===== src/rtl/avalon_st_pkg.sv =====
`default_nettype none
// ============================================================================
// Module      : avalon_st_pkg
// Description : Shared types and helpers for the Avalon-ST FIFO.
//               - pkt_state_t      : framing tracker states
//               - empty_width()    : width of the empty field, max(1, clog2)
//               - MAX_READY_LATENCY: largest supported sink ready latency
// Revision    : 1.0  initial release
// ============================================================================
package avalon_st_pkg;

  localparam int MAX_READY_LATENCY = 3;

  typedef enum logic [0:0] {
    IDLE   = 1'b0,
    IN_PKT = 1'b1
  } pkt_state_t;

  // A one-symbol beat still carries a 1-bit empty field so the port never
  // collapses to zero width.
  function automatic int empty_width(input int symbols);
    return (symbols > 1) ? $clog2(symbols) : 1;
  endfunction

endpackage

`default_nettype wire


===== src/rtl/avalon_st_fifo_if.sv =====
`default_nettype none
// ============================================================================
// Module      : avalon_st_fifo_if
// Description : Signal bundle for avalon_st_fifo.
//               Sink side  : snk_data_i, snk_valid_i, snk_sop_i, snk_eop_i,
//                            snk_empty_i in; snk_ready_o out
//               Source side: src_data_o, src_valid_o, src_sop_o, src_eop_o,
//                            src_empty_o out; src_ready_i in
//               Status     : fill_level_o, almost_full_o, almost_empty_o,
//                            overflow_o, pkt_err_o out
//               modport slave  - the FIFO's view
//               modport master - the surrounding environment's view
// Revision    : 1.0  initial release
// ============================================================================
interface avalon_st_fifo_if
  import avalon_st_pkg::*;
#(
  parameter int SYMBOL_W = 8,
  parameter int SYMBOLS  = 4,
  parameter int ADDR_W   = 4
);

  localparam int DATA_W  = SYMBOL_W * SYMBOLS;
  localparam int EMPTY_W = empty_width(SYMBOLS);

  logic [DATA_W-1:0]  snk_data_i;
  logic               snk_valid_i;
  logic               snk_sop_i;
  logic               snk_eop_i;
  logic [EMPTY_W-1:0] snk_empty_i;
  logic               snk_ready_o;

  logic [DATA_W-1:0]  src_data_o;
  logic               src_valid_o;
  logic               src_sop_o;
  logic               src_eop_o;
  logic [EMPTY_W-1:0] src_empty_o;
  logic               src_ready_i;

  logic [ADDR_W:0]    fill_level_o;
  logic               almost_full_o;
  logic               almost_empty_o;
  logic               overflow_o;
  logic               pkt_err_o;

  modport slave (
    input  snk_data_i, snk_valid_i, snk_sop_i, snk_eop_i, snk_empty_i,
    output snk_ready_o,
    output src_data_o, src_valid_o, src_sop_o, src_eop_o, src_empty_o,
    input  src_ready_i,
    output fill_level_o, almost_full_o, almost_empty_o, overflow_o, pkt_err_o
  );

  modport master (
    output snk_data_i, snk_valid_i, snk_sop_i, snk_eop_i, snk_empty_i,
    input  snk_ready_o,
    input  src_data_o, src_valid_o, src_sop_o, src_eop_o, src_empty_o,
    output src_ready_i,
    input  fill_level_o, almost_full_o, almost_empty_o, overflow_o, pkt_err_o
  );

endinterface

`default_nettype wire


===== src/rtl/avalon_st_fifo_ram.sv =====
`default_nettype none
// ============================================================================
// Module      : avalon_st_fifo_ram
// Description : 2**ADDR_W x WIDTH storage array, registered write port and
//               asynchronous read port (show-ahead head for the FIFO).
//               clk_i   in  clock
//               wr_en   in  write strobe
//               wr_addr in  write address
//               wr_data in  write word
//               rd_addr in  read address
//               rd_data out word at rd_addr (combinational)
// Revision    : 1.0  initial release
// ============================================================================
module avalon_st_fifo_ram #(
  parameter int WIDTH  = 36,
  parameter int ADDR_W = 4
) (
  input  logic              clk_i,
  input  logic              wr_en,
  input  logic [ADDR_W-1:0] wr_addr,
  input  logic [WIDTH-1:0]  wr_data,
  input  logic [ADDR_W-1:0] rd_addr,
  output logic [WIDTH-1:0]  rd_data
);

  localparam int DEPTH = 2 ** ADDR_W;

  // Storage is deliberately not reset: the FIFO pointers define validity,
  // so stale words are never presented.
  logic [WIDTH-1:0] mem [DEPTH];

  always_ff @(posedge clk_i) begin
    if (wr_en) begin
      mem[wr_addr] <= wr_data;
    end
  end

  assign rd_data = mem[rd_addr];

endmodule

`default_nettype wire


===== src/rtl/avalon_st_fifo.sv =====
`default_nettype none
// ============================================================================
// Module      : avalon_st_fifo
// Description : Single-clock Avalon-ST FIFO. The sink port accepts beats with
//               a configurable ready latency; the source port presents the
//               head beat show-ahead (ready latency 0). Optional packet
//               sideband storage with framing-error detection, fill level,
//               almost-full / almost-empty flags and an overflow pulse.
//               clk_i  in  clock, rising edge
//               rst_i  in  asynchronous active-high reset
//               bus    avalon_st_fifo_if.slave - all stream and status signals
// Revision    : 1.0  initial release
// ============================================================================
module avalon_st_fifo
  import avalon_st_pkg::*;
#(
  parameter int SYMBOL_W      = 8,
  parameter int SYMBOLS       = 4,
  parameter int ADDR_W        = 4,
  parameter int READY_LATENCY = 1,
  parameter int USE_PACKETS   = 1,
  parameter int ALMOST_FULL   = 12,
  parameter int ALMOST_EMPTY  = 2
) (
  input  logic             clk_i,
  input  logic             rst_i,
  avalon_st_fifo_if.slave  bus
);

  localparam int DATA_W  = SYMBOL_W * SYMBOLS;
  localparam int EMPTY_W = empty_width(SYMBOLS);
  localparam int DEPTH   = 2 ** ADDR_W;
  localparam int ENTRY_W = DATA_W + 2 + EMPTY_W;
  localparam int LVL_W   = ADDR_W + 1;

  // --------------------------------------------------------------------------
  // Parameter legality
  // --------------------------------------------------------------------------
  if (READY_LATENCY < 0 || READY_LATENCY > MAX_READY_LATENCY) begin : g_chk_rl_range
    $error("avalon_st_fifo: READY_LATENCY must be 0..%0d", MAX_READY_LATENCY);
  end
  if (READY_LATENCY >= DEPTH) begin : g_chk_rl_depth
    $error("avalon_st_fifo: READY_LATENCY must be smaller than the depth");
  end
  if (ADDR_W < 1) begin : g_chk_addr
    $error("avalon_st_fifo: ADDR_W must be at least 1");
  end
  if (ALMOST_FULL < 0 || ALMOST_FULL > DEPTH) begin : g_chk_af
    $error("avalon_st_fifo: ALMOST_FULL must be 0..DEPTH");
  end
  if (ALMOST_EMPTY < 0 || ALMOST_EMPTY > DEPTH) begin : g_chk_ae
    $error("avalon_st_fifo: ALMOST_EMPTY must be 0..DEPTH");
  end

  // --------------------------------------------------------------------------
  // Pointers, level and handshake qualification
  // --------------------------------------------------------------------------
  logic [LVL_W-1:0]   wr_ptr;
  logic [LVL_W-1:0]   rd_ptr;
  logic [LVL_W-1:0]   level;
  logic [LVL_W-1:0]   space;
  logic               ready_en;
  logic               full;
  logic               not_empty;
  logic               snk_ready;
  logic               wr_cand;
  logic               wr_en;
  logic               drop;
  logic               rd_en;
  logic               overflow;

  logic               sop_in;
  logic               eop_in;
  logic [EMPTY_W-1:0] empty_in;
  logic [ENTRY_W-1:0] wr_word;
  logic [ENTRY_W-1:0] rd_word;

  assign full      = (level == LVL_W'(DEPTH));
  assign not_empty = (level != '0);
  assign space     = LVL_W'(DEPTH) - level;

  // Ready only while the free space strictly exceeds the ready latency, so
  // every beat already in flight when ready falls still has a slot.
  assign snk_ready = ready_en && (space > LVL_W'(READY_LATENCY));

  // With zero latency the source may hold valid high while ready is low, so
  // valid only counts when ready is high in the same cycle. With non-zero
  // latency the source is trusted to honour the delayed ready.
  if (READY_LATENCY == 0) begin : g_rl_zero
    assign wr_cand = bus.snk_valid_i && snk_ready;
  end else begin : g_rl_delayed
    assign wr_cand = bus.snk_valid_i && ready_en;
  end

  // A beat arriving at full is dropped even if a read frees a slot on the
  // same edge; this keeps the accept decision independent of src_ready_i.
  assign wr_en = wr_cand && !full;
  assign drop  = wr_cand && full;
  assign rd_en = not_empty && bus.src_ready_i;

  always_ff @(posedge clk_i or posedge rst_i) begin
    if (rst_i) begin
      wr_ptr   <= '0;
      rd_ptr   <= '0;
      level    <= '0;
      ready_en <= 1'b0;
      overflow <= 1'b0;
    end else begin
      // ready_en lags reset release by one edge, which also masks any beat
      // presented during the first cycle out of reset.
      ready_en <= 1'b1;
      overflow <= drop;
      if (wr_en) begin
        wr_ptr <= wr_ptr + 1'b1;
      end
      if (rd_en) begin
        rd_ptr <= rd_ptr + 1'b1;
      end
      case ({wr_en, rd_en})
        2'b10:   level <= level + 1'b1;
        2'b01:   level <= level - 1'b1;
        default: level <= level;
      endcase
    end
  end

  // --------------------------------------------------------------------------
  // Storage
  // --------------------------------------------------------------------------
  assign wr_word = {sop_in, eop_in, empty_in, bus.snk_data_i};

  avalon_st_fifo_ram #(
    .WIDTH  (ENTRY_W),
    .ADDR_W (ADDR_W)
  ) u_ram (
    .clk_i   (clk_i),
    .wr_en   (wr_en),
    .wr_addr (wr_ptr[ADDR_W-1:0]),
    .wr_data (wr_word),
    .rd_addr (rd_ptr[ADDR_W-1:0]),
    .rd_data (rd_word)
  );

  // --------------------------------------------------------------------------
  // Packet sideband and framing tracker
  // --------------------------------------------------------------------------
  if (USE_PACKETS != 0) begin : g_pkt
    pkt_state_t state;
    pkt_state_t state_nxt;
    logic       err_nxt;
    logic       pkt_err;

    assign sop_in   = bus.snk_sop_i;
    assign eop_in   = bus.snk_eop_i;
    assign empty_in = bus.snk_empty_i;

    always_ff @(posedge clk_i or posedge rst_i) begin
      if (rst_i) begin
        state   <= IDLE;
        pkt_err <= 1'b0;
      end else begin
        state   <= state_nxt;
        pkt_err <= err_nxt;
      end
    end

    // Only stored beats advance the tracker; a dropped beat never reaches
    // the downstream sink, so it cannot break its framing.
    always_comb begin
      state_nxt = state;
      err_nxt   = 1'b0;
      if (wr_en) begin
        case (state)
          IDLE: begin
            if (!sop_in) begin
              err_nxt = 1'b1;          // bare beat, kept but flagged
            end else if (!eop_in) begin
              state_nxt = IN_PKT;      // sop+eop is a one-beat packet
            end
          end
          IN_PKT: begin
            if (sop_in) begin
              err_nxt = 1'b1;          // missing eop before a new sop
              if (eop_in) begin
                state_nxt = IDLE;
              end
            end else if (eop_in) begin
              state_nxt = IDLE;
            end
          end
          default: state_nxt = IDLE;
        endcase
      end
    end

    assign bus.src_sop_o   = rd_word[ENTRY_W-1];
    assign bus.src_eop_o   = rd_word[ENTRY_W-2];
    assign bus.src_empty_o = rd_word[DATA_W +: EMPTY_W];
    assign bus.pkt_err_o   = pkt_err;
  end else begin : g_no_pkt
    logic unused_side;

    assign sop_in   = 1'b0;
    assign eop_in   = 1'b0;
    assign empty_in = '0;
    assign unused_side = ^{bus.snk_sop_i, bus.snk_eop_i, bus.snk_empty_i,
                           rd_word[ENTRY_W-1:DATA_W]};

    assign bus.src_sop_o   = 1'b0;
    assign bus.src_eop_o   = 1'b0;
    assign bus.src_empty_o = '0;
    assign bus.pkt_err_o   = 1'b0;
  end

  // --------------------------------------------------------------------------
  // Outputs
  // --------------------------------------------------------------------------
  assign bus.snk_ready_o    = snk_ready;
  assign bus.src_data_o     = rd_word[DATA_W-1:0];
  assign bus.src_valid_o    = not_empty;
  assign bus.fill_level_o   = level;
  assign bus.almost_full_o  = (level >= LVL_W'(ALMOST_FULL));
  assign bus.almost_empty_o = (level <= LVL_W'(ALMOST_EMPTY));
  assign bus.overflow_o     = overflow;

endmodule

`default_nettype wire


===== src/flat_wrapper.sv =====
// flat-port wrapper written by rule: the top's interface ports become plain ports
module avalon_st_fifo_flat import avalon_st_pkg::*;
#(
  parameter int SYMBOL_W      = 8,
  parameter int SYMBOLS       = 4,
  parameter int ADDR_W        = 4,
  parameter int READY_LATENCY = 1,
  parameter int USE_PACKETS   = 1,
  parameter int ALMOST_FULL   = 12,
  parameter int ALMOST_EMPTY  = 2
)
  (clk_i, rst_i, bus_snk_data_i, bus_snk_valid_i, bus_snk_sop_i, bus_snk_eop_i, bus_snk_empty_i, bus_snk_ready_o, bus_src_data_o, bus_src_valid_o, bus_src_sop_o, bus_src_eop_o, bus_src_empty_o, bus_src_ready_i, bus_fill_level_o, bus_almost_full_o, bus_almost_empty_o, bus_overflow_o, bus_pkt_err_o);
  avalon_st_fifo_if #(.SYMBOL_W(SYMBOL_W), .SYMBOLS(SYMBOLS), .ADDR_W(ADDR_W)) bus_i ();
  input  logic clk_i;
  input  logic rst_i;
  input wire logic [$bits(bus_i.snk_data_i)-1:0] bus_snk_data_i;
  input wire logic [$bits(bus_i.snk_valid_i)-1:0] bus_snk_valid_i;
  input wire logic [$bits(bus_i.snk_sop_i)-1:0] bus_snk_sop_i;
  input wire logic [$bits(bus_i.snk_eop_i)-1:0] bus_snk_eop_i;
  input wire logic [$bits(bus_i.snk_empty_i)-1:0] bus_snk_empty_i;
  output wire logic [$bits(bus_i.snk_ready_o)-1:0] bus_snk_ready_o;
  output wire logic [$bits(bus_i.src_data_o)-1:0] bus_src_data_o;
  output wire logic [$bits(bus_i.src_valid_o)-1:0] bus_src_valid_o;
  output wire logic [$bits(bus_i.src_sop_o)-1:0] bus_src_sop_o;
  output wire logic [$bits(bus_i.src_eop_o)-1:0] bus_src_eop_o;
  output wire logic [$bits(bus_i.src_empty_o)-1:0] bus_src_empty_o;
  input wire logic [$bits(bus_i.src_ready_i)-1:0] bus_src_ready_i;
  output wire logic [$bits(bus_i.fill_level_o)-1:0] bus_fill_level_o;
  output wire logic [$bits(bus_i.almost_full_o)-1:0] bus_almost_full_o;
  output wire logic [$bits(bus_i.almost_empty_o)-1:0] bus_almost_empty_o;
  output wire logic [$bits(bus_i.overflow_o)-1:0] bus_overflow_o;
  output wire logic [$bits(bus_i.pkt_err_o)-1:0] bus_pkt_err_o;
  assign bus_i.snk_data_i = bus_snk_data_i;
  assign bus_i.snk_valid_i = bus_snk_valid_i;
  assign bus_i.snk_sop_i = bus_snk_sop_i;
  assign bus_i.snk_eop_i = bus_snk_eop_i;
  assign bus_i.snk_empty_i = bus_snk_empty_i;
  assign bus_snk_ready_o = bus_i.snk_ready_o;
  assign bus_src_data_o = bus_i.src_data_o;
  assign bus_src_valid_o = bus_i.src_valid_o;
  assign bus_src_sop_o = bus_i.src_sop_o;
  assign bus_src_eop_o = bus_i.src_eop_o;
  assign bus_src_empty_o = bus_i.src_empty_o;
  assign bus_i.src_ready_i = bus_src_ready_i;
  assign bus_fill_level_o = bus_i.fill_level_o;
  assign bus_almost_full_o = bus_i.almost_full_o;
  assign bus_almost_empty_o = bus_i.almost_empty_o;
  assign bus_overflow_o = bus_i.overflow_o;
  assign bus_pkt_err_o = bus_i.pkt_err_o;
  avalon_st_fifo #(.SYMBOL_W(SYMBOL_W), .SYMBOLS(SYMBOLS), .ADDR_W(ADDR_W), .READY_LATENCY(READY_LATENCY), .USE_PACKETS(USE_PACKETS), .ALMOST_FULL(ALMOST_FULL), .ALMOST_EMPTY(ALMOST_EMPTY)) u_core (.clk_i(clk_i), .rst_i(rst_i), .bus(bus_i));
endmodule

===== config.mk =====
export PLATFORM = asap7
export DESIGN_NAME = avalon_st_fifo_flat
export DESIGN_NICKNAME = d
export VERILOG_FILES = /design/src/rtl/avalon_st_pkg.sv /design/src/rtl/avalon_st_fifo_if.sv /design/src/rtl/avalon_st_fifo_ram.sv /design/src/rtl/avalon_st_fifo.sv /design/src/flat_wrapper.sv
export SDC_FILE = /design/constraint.sdc
export NUM_CORES = 1
export LEC_CHECK = 0
export BUFFER_PORTS_ARGS = -buffer_cell BUFx2_ASAP7_75t_R
export CORE_AREA = 2 2 27 27.2
export CORNER = BC
export DETAILED_ROUTE_END_ITERATION = 8
export DIE_AREA = 0 0 29 29.2
export PLACE_DENSITY_LB_ADDON = 0.15
export SKIP_CTS_REPAIR_TIMING = 1
export SLEW_MARGIN = 20
export SYNTH_ARGS = -nofsm -noshare
export SYNTH_HDL_FRONTEND = slang
export SYNTH_SLANG_ARGS = --single-unit

===== constraint.sdc =====
# times in ps, capacitances in fF
create_clock -name clk_i -period 570 [get_ports clk_i]
set_input_delay 57 -clock clk_i [delete_from_list [all_inputs] [get_ports clk_i]]
set_output_delay 57 -clock clk_i [all_outputs]
set_load 3 [all_outputs]

==> results.txt, run 1 <==
Synthesized area per cell: 0.1285 µm²
Final core utilization: 65.73%
Final net count: 3,062
Drt first-iter violations: 718
Worst-Skew Late Latency: 78 ps
M3 WL: 3961 µm
Data required time at the worst endpoint: 513 ps
Die Span X: 29 µm
Highest Clock Rate: 2140 MHz
Count of antenna-violating nets left after detailed routing: 0
Vias after detailed routing: 26.03k
Total number of H-tree levels: 1
Critical setup path kind: flip-flop to output port
Fill count: 3,184
Final number of max-transition violations: 0
Endpoint arrival time on the critical path: 410 ps
Clock tree from TritonCTS: done
Number of max-cap violations: 0
Drt first pass iters: 4
Placed cell count: 3,165
Post-synthesis sequential element count: 593
Worst slack at placement: 180.8 ps
Final setup fails: 0
Count of warnings emitted by yosys: 1
Status: finished, final reports clean
Worst hold margin: 1.727 ps
Ratio of cells with drive above 1 in the final layout: 29.45%
Power per standard cell area: 21,820 nW/µm²
Xor and xnor area share after synthesis: 0.3985%
M4 wire length: 746 µm
Total inserted antenna cells: 0
Simple-gate share of the synthesized area: 22.31%
Post-synthesis cell area: 402.5 µm²
Vert. Die Dim: 29.20 µm
Number of top-level design ports: 87
Predominant post-synthesis flop cell: DFFHQNx1_ASAP7_75t_R
Final standard cell count with taps included and fillers excluded: 3,226
Number of port buffers: 86
Worst-path fanout max: 27
Post-route total power: 8.889 mW
Remaining Overflow, GRT: 0
Post-CTS clock slew at the launch and capture registers of the worst setup and hold paths: 16 ps
Dominant combinational cell family by area after synthesis: compound AO/OA/AOI/OAI gates
LEAKAGE: 245.4 nW
Final worst slack: 102.8 ps
Aggregate negative setup slack: 0 ps
Dominant cell type by area after synthesis: DFFHQNx1_ASAP7_75t_R
Register area: 174.4 µm²
Wire length of the first global-routing pass: 12,240 µm
Maximum number of pins on one net before global-route repair: 152
CTS Buffer Depth: 3
Worst hold-check path type: input port to async pin
TritonCTS Buffers: 30
Most used standard cells in the synthesized netlist: 576 x DFFHQNx1_ASAP7_75t_R, 507 x NAND2x1_ASAP7_75t_R, 366 x NOR2x1_ASAP7_75t_R
Share of the synthesized area in compound gates (AO/OA/AOI/OAI): 23.99%
Wire length per cell: 2.452 µm
Number of design rule violations left after detail routing: 0
Portion of the clock cycle consumed by the worst path in the final layout: 81.97%
Std-Cell Core Area: 619.7 µm²
Arithmetic-cell share of the synthesized area counting full adders, half adders and majority gates: 0.1014%
Routed M2 length: 3082 µm
Startpoint type of the worst setup path: flip-flop
Multi-input logic area: 188.9 µm²
Vias in the first global route: 23.19k
Share of the synthesized area in the top cell type: 41.73%
Time the final worst path needs with I/O delays and setup: 467.2 ps
Effective utilization at floorplan: 64.94%
Post-synthesis async set-or-reset flop share: 2.867%
Syn-to-layout area delta: 1.206%
Layout Skew: 7.556 ps
Worst vdd rail ir drop: 8695 µV
Number of different library cells in the post-synthesis netlist: 36
Wire length reported by the detailed router: 7911 µm
Least-Margin Pin Slew: 281.7 ps
Total count of hold-check failures in the final report: 0
Crit path capture type: output port
Total half-perimeter wirelength after legalization and detailed placement: 4516 µm
Count leader, synth: DFFHQNx1_ASAP7_75t_R
Library cell used as clock root buffer: BUFx8_ASAP7_75t_R
Final weighted congestion in routability-driven placement: 0.5665
Average vias per placed instance: 8.067
Number of standard cells after synthesis: 3,132
Die ar.: 846.8 µm²
Setup repair after global routing missed its margin: no
Global Route Usage Sum: 10.86%
Placed Instance Area: 392.5 µm²
Design area: 407.3 µm²
Sequential cell area fraction in the yosys report: 43.34%
Sink Count: 593
Top cells by area, synth: DFFHQNx1_ASAP7_75t_R 42%, NAND2x1_ASAP7_75t_R 11%, OA211x2_ASAP7_75t_R 8.4%
Site Rows: 92
Relative max-transition margin: 11.98%
## cell usage in the layout, fill, tap and decap left out, types with 5 or more instances in the layout
cell type / Yosys / routed
XNOR2x2_ASAP7_75t_R: 8 / 8
OR4x2_ASAP7_75t_R: 1 / 5
AND2x2_ASAP7_75t_R: 8 / 8
DFFHQNx1_ASAP7_75t_R: 576 / 576
OA211x2_ASAP7_75t_R: 291 / 291
DFFASRHQNx1_ASAP7_75t_R: 17 / 17
OA21x2_ASAP7_75t_R: 214 / 214
BUFx4f_ASAP7_75t_R: 2 / 5
TIEHIx1_ASAP7_75t_R: 1 / 18
OA33x2_ASAP7_75t_R: 36 / 36
INVx3_ASAP7_75t_R: 0 / 6
BUFx3_ASAP7_75t_R: 34 / 15
AO21x2_ASAP7_75t_R: 136 / 136
INVx1_ASAP7_75t_R: 309 / 307
NOR2x1_ASAP7_75t_R: 366 / 366
BUFx6f_ASAP7_75t_R: 26 / 13
BUFx12_ASAP7_75t_R: 0 / 6
NAND2x1_ASAP7_75t_R: 507 / 507
AND3x1_ASAP7_75t_R: 41 / 37
OR3x1_ASAP7_75t_R: 38 / 38
OR4x1_ASAP7_75t_R: 40 / 36
BUFx2_ASAP7_75t_R: 204 / 90
BUFx16f_ASAP7_75t_R: 0 / 33
AO21x1_ASAP7_75t_R: 233 / 233
## state kept, by name, indices dropped and copies added, names as in the netlist
name                     count
u_core.u_ram.mem           576
u_core.g_pkt.state           1
u_core.bus.fill_level_o      5
u_core.ready_en              1
u_core.bus.pkt_err_o         1
u_core.bus.overflow_o        1
u_core.wr_ptr                4
u_core.rd_ptr                4
## worst max-delay path, stage by stage, from the launching register on
cell and delay [ps]:
DFFASRHQNx1_ASAP7_75t_R 86, BUFx3_ASAP7_75t_R 50, NAND2x1_ASAP7_75t_R 55, BUFx3_ASAP7_75t_R 46
OA33x2_ASAP7_75t_R 30, AND3x1_ASAP7_75t_R 22, BUFx2_ASAP7_75t_R 19
## final timing paths
kind,startpoint,to,slack (ps),depth (start not counted)
worst max-delay path,u_core.rd_ptr[3],bus_src_data_o[2],103,6
worst min-delay path,rst_i,u_core.bus.pkt_err_o,2,2
worst max register to register,u_core.bus.fill_level_o[3],u_core.u_ram.mem[4][22],180,6
worst min register to register,u_core.g_pkt.state,u_core.g_pkt.state,43,1
max in group asynchronous,rst_i,u_core.rd_ptr[3],539,2
min in group clk_i,bus_snk_eop_i,u_core.g_pkt.state,3,2
## final cells by class
type	count	area share [%]
clock inverter	9	0.2434
clock buffer	45	2.964
inverter	310	3.340
timing repair buffer	121	2.756
tie	18	0.1933
tap	184	1.317
sequential	593	42.82
multi-input combinational	1946	46.37
## where the power goes
part	internal (mW)	switching (mW)
Sequential	3.04	0.662
Combinational	2.29	1.73
Clock	0.608	0.559
Total	5.94	2.95
## kinds of logic after synthesis
logic type / count (synthesis)
adders and majority gates: 2
AOI/OAI and AO/OA: 918
other: 1
and+or+nand+nor: 1016
buffers and inverters: 592
DFF: 593
xor gates and xnor gates: 10
## layer usage
| layer | global-route usage, % | vias to the layer above |
|---|---|---|
| M7 | 0 | - |
| M6 | 0 | 0 |
| M5 | 1.316 | 2 |
| M4 | 1.776 | 124 |
| M3 | 22.94 | 1436 |
| M2 | 26.45 | 14370 |
| M1 | - | 10090 |
Note: power is estimated with default switching activity, not from simulation.
==> inputs of run 2 (changes only) <==
CORE_AREA = 2 2 27.6 27.8   (was 2 2 27 27.2)
DIE_AREA = 0 0 29.6 29.8   (was 0 0 29 29.2)
clock period = 450 ps   (was 570 ps; I/O delays follow)
==> results.txt, run 2 (same netlist as run 1, synthesis figures left out) <==
Status: finished with violations
Violations in the final reports: setup timing
Syn-to-layout area delta: 2.916%
Std-Cell Core Area: 648.3 µm²
Wire length per cell: 2.339 µm
Vias after detailed routing: 26.12k
Number of max-cap violations: 0
Number of top-level design ports: 87
R2R setup slack: 110 ps
Ratio of cells with drive above 1 in the final layout: 30.93%
Final weighted congestion in routability-driven placement: 0.5494
Cell-by-cell trace of the critical path: BUFx6f, OA211x2, OA33x2, AND3x1, BUFx2
Count of antenna-violating nets left after detailed routing: 0
CTS Buffer Depth: 3
Maximum number of pins on one net before global-route repair: 134
Fill count: 3,312
Worst vdd rail ir drop: 8257 µV
Library cell used as clock root buffer: BUFx8_ASAP7_75t_R
Data required time at the worst endpoint: 405 ps
Routed M2 length: 3074 µm
Max FFs per register: 576
Worst hold margin: 1.252 ps
Startpoint type of the worst setup path: flip-flop
Startpoint of the tightest hold check path: bus_snk_data_i[16]
Clock tree from TritonCTS: done
Register area: 174.4 µm²
Relative contribution of the clock network to total power: 13.8%
Final setup fails: 3
Worst-path fanout max: 133
Site Rows: 94
Internal: 7.577 mW
Depth of the worst register-to-register path: 6
Highest Clock Rate: 2177 MHz
Most common library cell in the layout ignoring fill and taps: DFFHQNx1_ASAP7_75t_R
Sink Count: 593
Relative max-transition margin: 4.915%
Portion of total power attributed to combinational logic: 44.6%
Setup repair after global routing missed its margin: no
Effective utilization at floorplan: 62.08%
Drt first pass iters: 4
Global Route Usage Sum: 10.30%
Part of the total power dissipated in sequential elements: 41.5%
Register bank with the most flops: u_core.u_ram.mem
Placed Instance Area: 397.1 µm²
Layout Skew: 8.586 ps
Total count of hold-check failures in the final report: 0
Post-CTS clock slew at the launch and capture registers of the worst setup and hold paths: 24 ps
Crit path capture type: output port
Max stage delay on crit path: 88 ps
M3 WL: 3922 µm
Number of design rule violations left after detail routing: 0
Buffers and inverters on the worst path: 2
Drt first-iter violations: 659
Die ar.: 882.1 µm²
Switching power as a share of total power: 32.94%
Design area: 414.2 µm²
Endpoint arrival time on the critical path: 414 ps
Endpoint of the most critical register-to-register path: u_core.u_ram.mem[15][28]
Time the final worst path needs with I/O delays and setup: 459.4 ps
Aggregate negative setup slack: -24.78 ps
Total inserted antenna cells: 0
Die Span X: 29.60 µm
Vert. Die Dim: 29.80 µm
Capture endpoint of the worst hold path: u_core.u_ram.mem[10][16]
Portion of the clock cycle consumed by the worst path in the final layout: 102.1%
Cell type group with the largest total delay on the critical path: compound AO/OA/AOI/OAI gates
Final net count: 3,125
Post-route total power: 11.30 mW
Average vias per placed instance: 7.814
Top library cells by usage in the layout, fill and taps aside: 576 x DFFHQNx1_ASAP7_75t_R, 507 x NAND2x1_ASAP7_75t_R, 366 x NOR2x1_ASAP7_75t_R, 307 x INVx1_ASAP7_75t_R, 291 x OA211x2_ASAP7_75t_R
Launch point of the worst reg-to-reg path: u_core.bus.fill_level_o[3]
Least-Margin Pin Slew: 304.3 ps
Worst hold-check path type: input port to flip-flop
Total half-perimeter wirelength after legalization and detailed placement: 4720 µm
TritonCTS Buffers: 30
Wire length reported by the detailed router: 7820 µm
Net switching power of the design: 3.722 mW
Power per standard cell area: 27,280 nW/µm²
Critical-path cell with the highest stage delay: OA211x2_ASAP7_75t_R
Final worst slack: -9.381 ps
Critical setup path kind: flip-flop to output port
Worst-Skew Late Latency: 78 ps
Multi-input logic area: 188.9 µm²
Number of port buffers: 86
Final number of max-transition violations: 0
Total number of H-tree levels: 1
Hold Path Cell Cnt: 3
LEAKAGE: 250.9 nW
Vias in the first global route: 23.29k
Remaining Overflow, GRT: 0
Wire length of the first global-routing pass: 12,160 µm
M4 wire length: 695 µm
[run 2: layout make-up]
| cell class | count | area share [%] |
|---|---|---|
| Multi-Input combinational cell | 1946 | 45.60 |
| Tap cell | 236 | 1.662 |
| Sequential cell | 593 | 42.11 |
| Inverter | 310 | 3.284 |
| Tie cell | 18 | 0.1901 |
| Clock buffer | 48 | 3.249 |
| Timing Repair Buffer | 184 | 3.763 |
| Clock inverter | 8 | 0.1478 |
[run 2: worst max-delay path by stage]
stage                               startpoint                    endpoint  slack (ps)  cells past startpoint
global placement    u_core.bus.fill_level_o[3]    u_core.u_ram.mem[15][28]         128                      6
finish                        u_core.rd_ptr[0]          bus_src_data_o[12]          -9                      5
CTS                           u_core.rd_ptr[1]          bus_src_data_o[18]          50                      6
global route                  u_core.rd_ptr[1]          bus_src_data_o[19]          19                      5
detailed placement  u_core.bus.fill_level_o[3]    u_core.u_ram.mem[15][30]         125                      6
floorplan           u_core.bus.fill_level_o[3]  u_core.bus.fill_level_o[3]         171                     10
[run 2: routing by layer]
layer	track usage (%)	share of wire, %	up-vias
M7	0	0	-
M6	0	0	0
M5	1.146	1.6	0
M4	1.632	8.9	127
M3	21.74	50	1332
M2	25.30	39	14440
M1	-	-	10220
[run 2: power groups by stage]
stage / combinational (mW) / sequential [mW] / clock [mW]
3_3_place_gp: 4.95 / 4.75 / 0
3_5_place_dp: 4.99 / 4.76 / 0
4_1_cts: 5.01 / 4.69 / 1.57
6_report: 5.04 / 4.69 / 1.56
2_1_floorplan: 4.48 / 4.67 / 0
5_1_grt: 5.26 / 4.75 / 1.62
[run 2: worst reg2reg max path, stage delays in order (launching register included)]
cell	delay, ps
DFFASRHQNx1_ASAP7_75t_R	55
AND4x1_ASAP7_75t_R	36
AO211x2_ASAP7_75t_R	31
OR4x2_ASAP7_75t_R	73
BUFx3_ASAP7_75t_R	86
NAND2x1_ASAP7_75t_R	34
OA21x2_ASAP7_75t_R	18
[run 2: per-stage QoR]
stage	std cells	util, %	worst slack, ps
after global routing	3343	63.89	18.68
after floorplan	3149	-	171.4
after detailed placement	3246	61.26	124.7
after CTS	3302	63.43	50.18
after global placement	3246	61.26	127.9
final	3343	63.89	-9.381
==> inputs of run 3 (changes only) <==
CORE_AREA = 2 2 27 27.2   (was 2 2 27.6 27.8)
DIE_AREA = 0 0 29 29.2   (was 0 0 29.6 29.8)
clock period = 532 ps   (was 450 ps; I/O delays follow)
==> results.txt, run 3 (same netlist as run 1, synthesis figures left out) <==
Number of top-level design ports: 87
Number of port buffers: 86
Vias after detailed routing: 26.01k
Post-route total power: 9.511 mW
Relative max-transition margin: 31.35%
Number of max-cap violations: 0
Worst hold-check path type: input port to async pin
Site Rows: 92
Net switching power of the design: 3.193 mW
Endpoint arrival time on the critical path: 400 ps
Die ar.: 846.8 µm²
M3 WL: 4119 µm
Total number of H-tree levels: 1
Total half-perimeter wirelength after legalization and detailed placement: 4840 µm
Effective utilization at floorplan: 64.94%
Routed M2 length: 3108 µm
Most common library cell in the layout ignoring fill and taps: DFFHQNx1_ASAP7_75t_R
Launch point of the worst reg-to-reg path: u_core.bus.fill_level_o[3]
Worst vdd rail ir drop: 7024 µV
LEAKAGE: 245.7 nW
Total inserted antenna cells: 0
Fill count: 3,190
Internal: 6.318 mW
Portion of total power attributed to combinational logic: 44.9%
Wire length reported by the detailed router: 8147 µm
Average vias per placed instance: 8.045
Worst slack at placement: 170.5 ps
Wire length of the first global-routing pass: 12,530 µm
Endpoint of the most critical register-to-register path: u_core.u_ram.mem[4][27]
Crit path capture type: output port
Final worst slack: 78.45 ps
Number of design rule violations left after detail routing: 0
Vert. Die Dim: 29.20 µm
Final standard cell count with taps included and fillers excluded: 3,233
Global Route Usage Sum: 11.17%
Final net count: 3,067
Count of antenna-violating nets left after detailed routing: 0
Std-Cell Core Area: 619.7 µm²
Post-CTS clock slew at the launch and capture registers of the worst setup and hold paths: 17 ps
Switching power as a share of total power: 33.57%
Power per standard cell area: 23,330 nW/µm²
Top library cells by usage in the layout, fill and taps aside: 576 x DFFHQNx1_ASAP7_75t_R, 507 x NAND2x1_ASAP7_75t_R, 366 x NOR2x1_ASAP7_75t_R, 307 x INVx1_ASAP7_75t_R, 291 x OA211x2_ASAP7_75t_R
Final setup fails: 0
Depth of the worst register-to-register path: 6
CTS Buffer Depth: 3
Least-Margin Pin Slew: 219.7 ps
Drt first pass iters: 6
Part of the total power dissipated in sequential elements: 41.9%
Vias in the first global route: 23.31k
R2R setup slack: 162 ps
Wire length per cell: 2.520 µm
Time the final worst path needs with I/O delays and setup: 453.6 ps
Startpoint type of the worst setup path: flip-flop
Data required time at the worst endpoint: 479 ps
Register bank with the most flops: u_core.u_ram.mem
Violations in the final reports: hold timing
TritonCTS Buffers: 30
Die Span X: 29 µm
Max FFs per register: 576
Remaining Overflow, GRT: 0
Worst-path fanout max: 114
Status: finished with violations
M4 wire length: 745 µm
Aggregate negative setup slack: 0 ps
Final weighted congestion in routability-driven placement: 0.5635
Ratio of cells with drive above 1 in the final layout: 29.62%
Worst-Skew Late Latency: 81 ps
Maximum number of pins on one net before global-route repair: 129
Highest Clock Rate: 2205 MHz
Syn-to-layout area delta: 1.304%
Final core utilization: 65.79%
Design area: 407.7 µm²
Library cell used as clock root buffer: BUFx8_ASAP7_75t_R
Placed cell count: 3,171
Drt first-iter violations: 743
Total count of hold-check failures in the final report: 2
Critical setup path kind: flip-flop to output port
Relative contribution of the clock network to total power: 13.1%
Worst hold margin: -0.05439 ps
Clock tree from TritonCTS: done
Sink Count: 593
Placed Instance Area: 393.4 µm²
Layout Skew: 11.70 ps
Final number of max-transition violations: 0
Setup repair after global routing missed its margin: no
Portion of the clock cycle consumed by the worst path in the final layout: 85.25%
==> run 3: worst max path at each step <==
stage / endpoint / start / depth (start not counted)
2_1_floorplan: u_core.bus.fill_level_o[3] / u_core.bus.fill_level_o[3] / 10
3_3_place_gp: u_core.u_ram.mem[4][27] / u_core.bus.fill_level_o[3] / 6
3_5_place_dp: u_core.u_ram.mem[4][25] / u_core.bus.fill_level_o[3] / 6
4_1_cts: bus_src_data_o[23] / u_core.rd_ptr[2] / 6
5_1_grt: bus_src_data_o[27] / u_core.rd_ptr[0] / 5
6_report: bus_src_data_o[27] / u_core.rd_ptr[0] / 5
==> run 3: per-layer routing <==
metal / part of all wire, % / vias to the layer above / track usage (%)
M5: 2.1 / 0 / 1.474
M6: 0 / 0 / 0
M4: 9.1 / 147 / 1.657
M7: 0 / - / 0
M2: 38 / 14320 / 26.82
M3: 51 / 1439 / 23.94
M1: - / 10100 / -
==> run 3: critical path: stages (launching register included) <==
cell and delay (ps):
DFFASRHQNx1_ASAP7_75t_R 79, BUFx6f_ASAP7_75t_R 43, OA211x2_ASAP7_75t_R 74, OA33x2_ASAP7_75t_R 29, AND3x1_ASAP7_75t_R 14, BUFx2_ASAP7_75t_R 17
==> run 3: power by group through the flow <==
stage | registers, mW | clock network [mW] | logic, mW
final | 3.99 | 1.25 | 4.27
after global routing | 4.03 | 1.30 | 4.45
after CTS | 3.99 | 1.25 | 4.24
after detailed placement | 4.05 | 0 | 4.22
after global placement | 4.03 | 0 | 4.19
after floorplan | 3.95 | 0 | 3.79
==> run 3: cell type report <==
type,instances,area [µm²],area share (%)
clock buffer,44,11.90,2.918
tap,184,5.365,1.316
inverter,310,13.60,3.337
multi-input combinational,1946,188.9,46.32
timing repair buffer,126,11.28,2.768
sequential,593,174.4,42.78
clock inverter,12,1.502,0.3683
tie,18,0.7873,0.1931
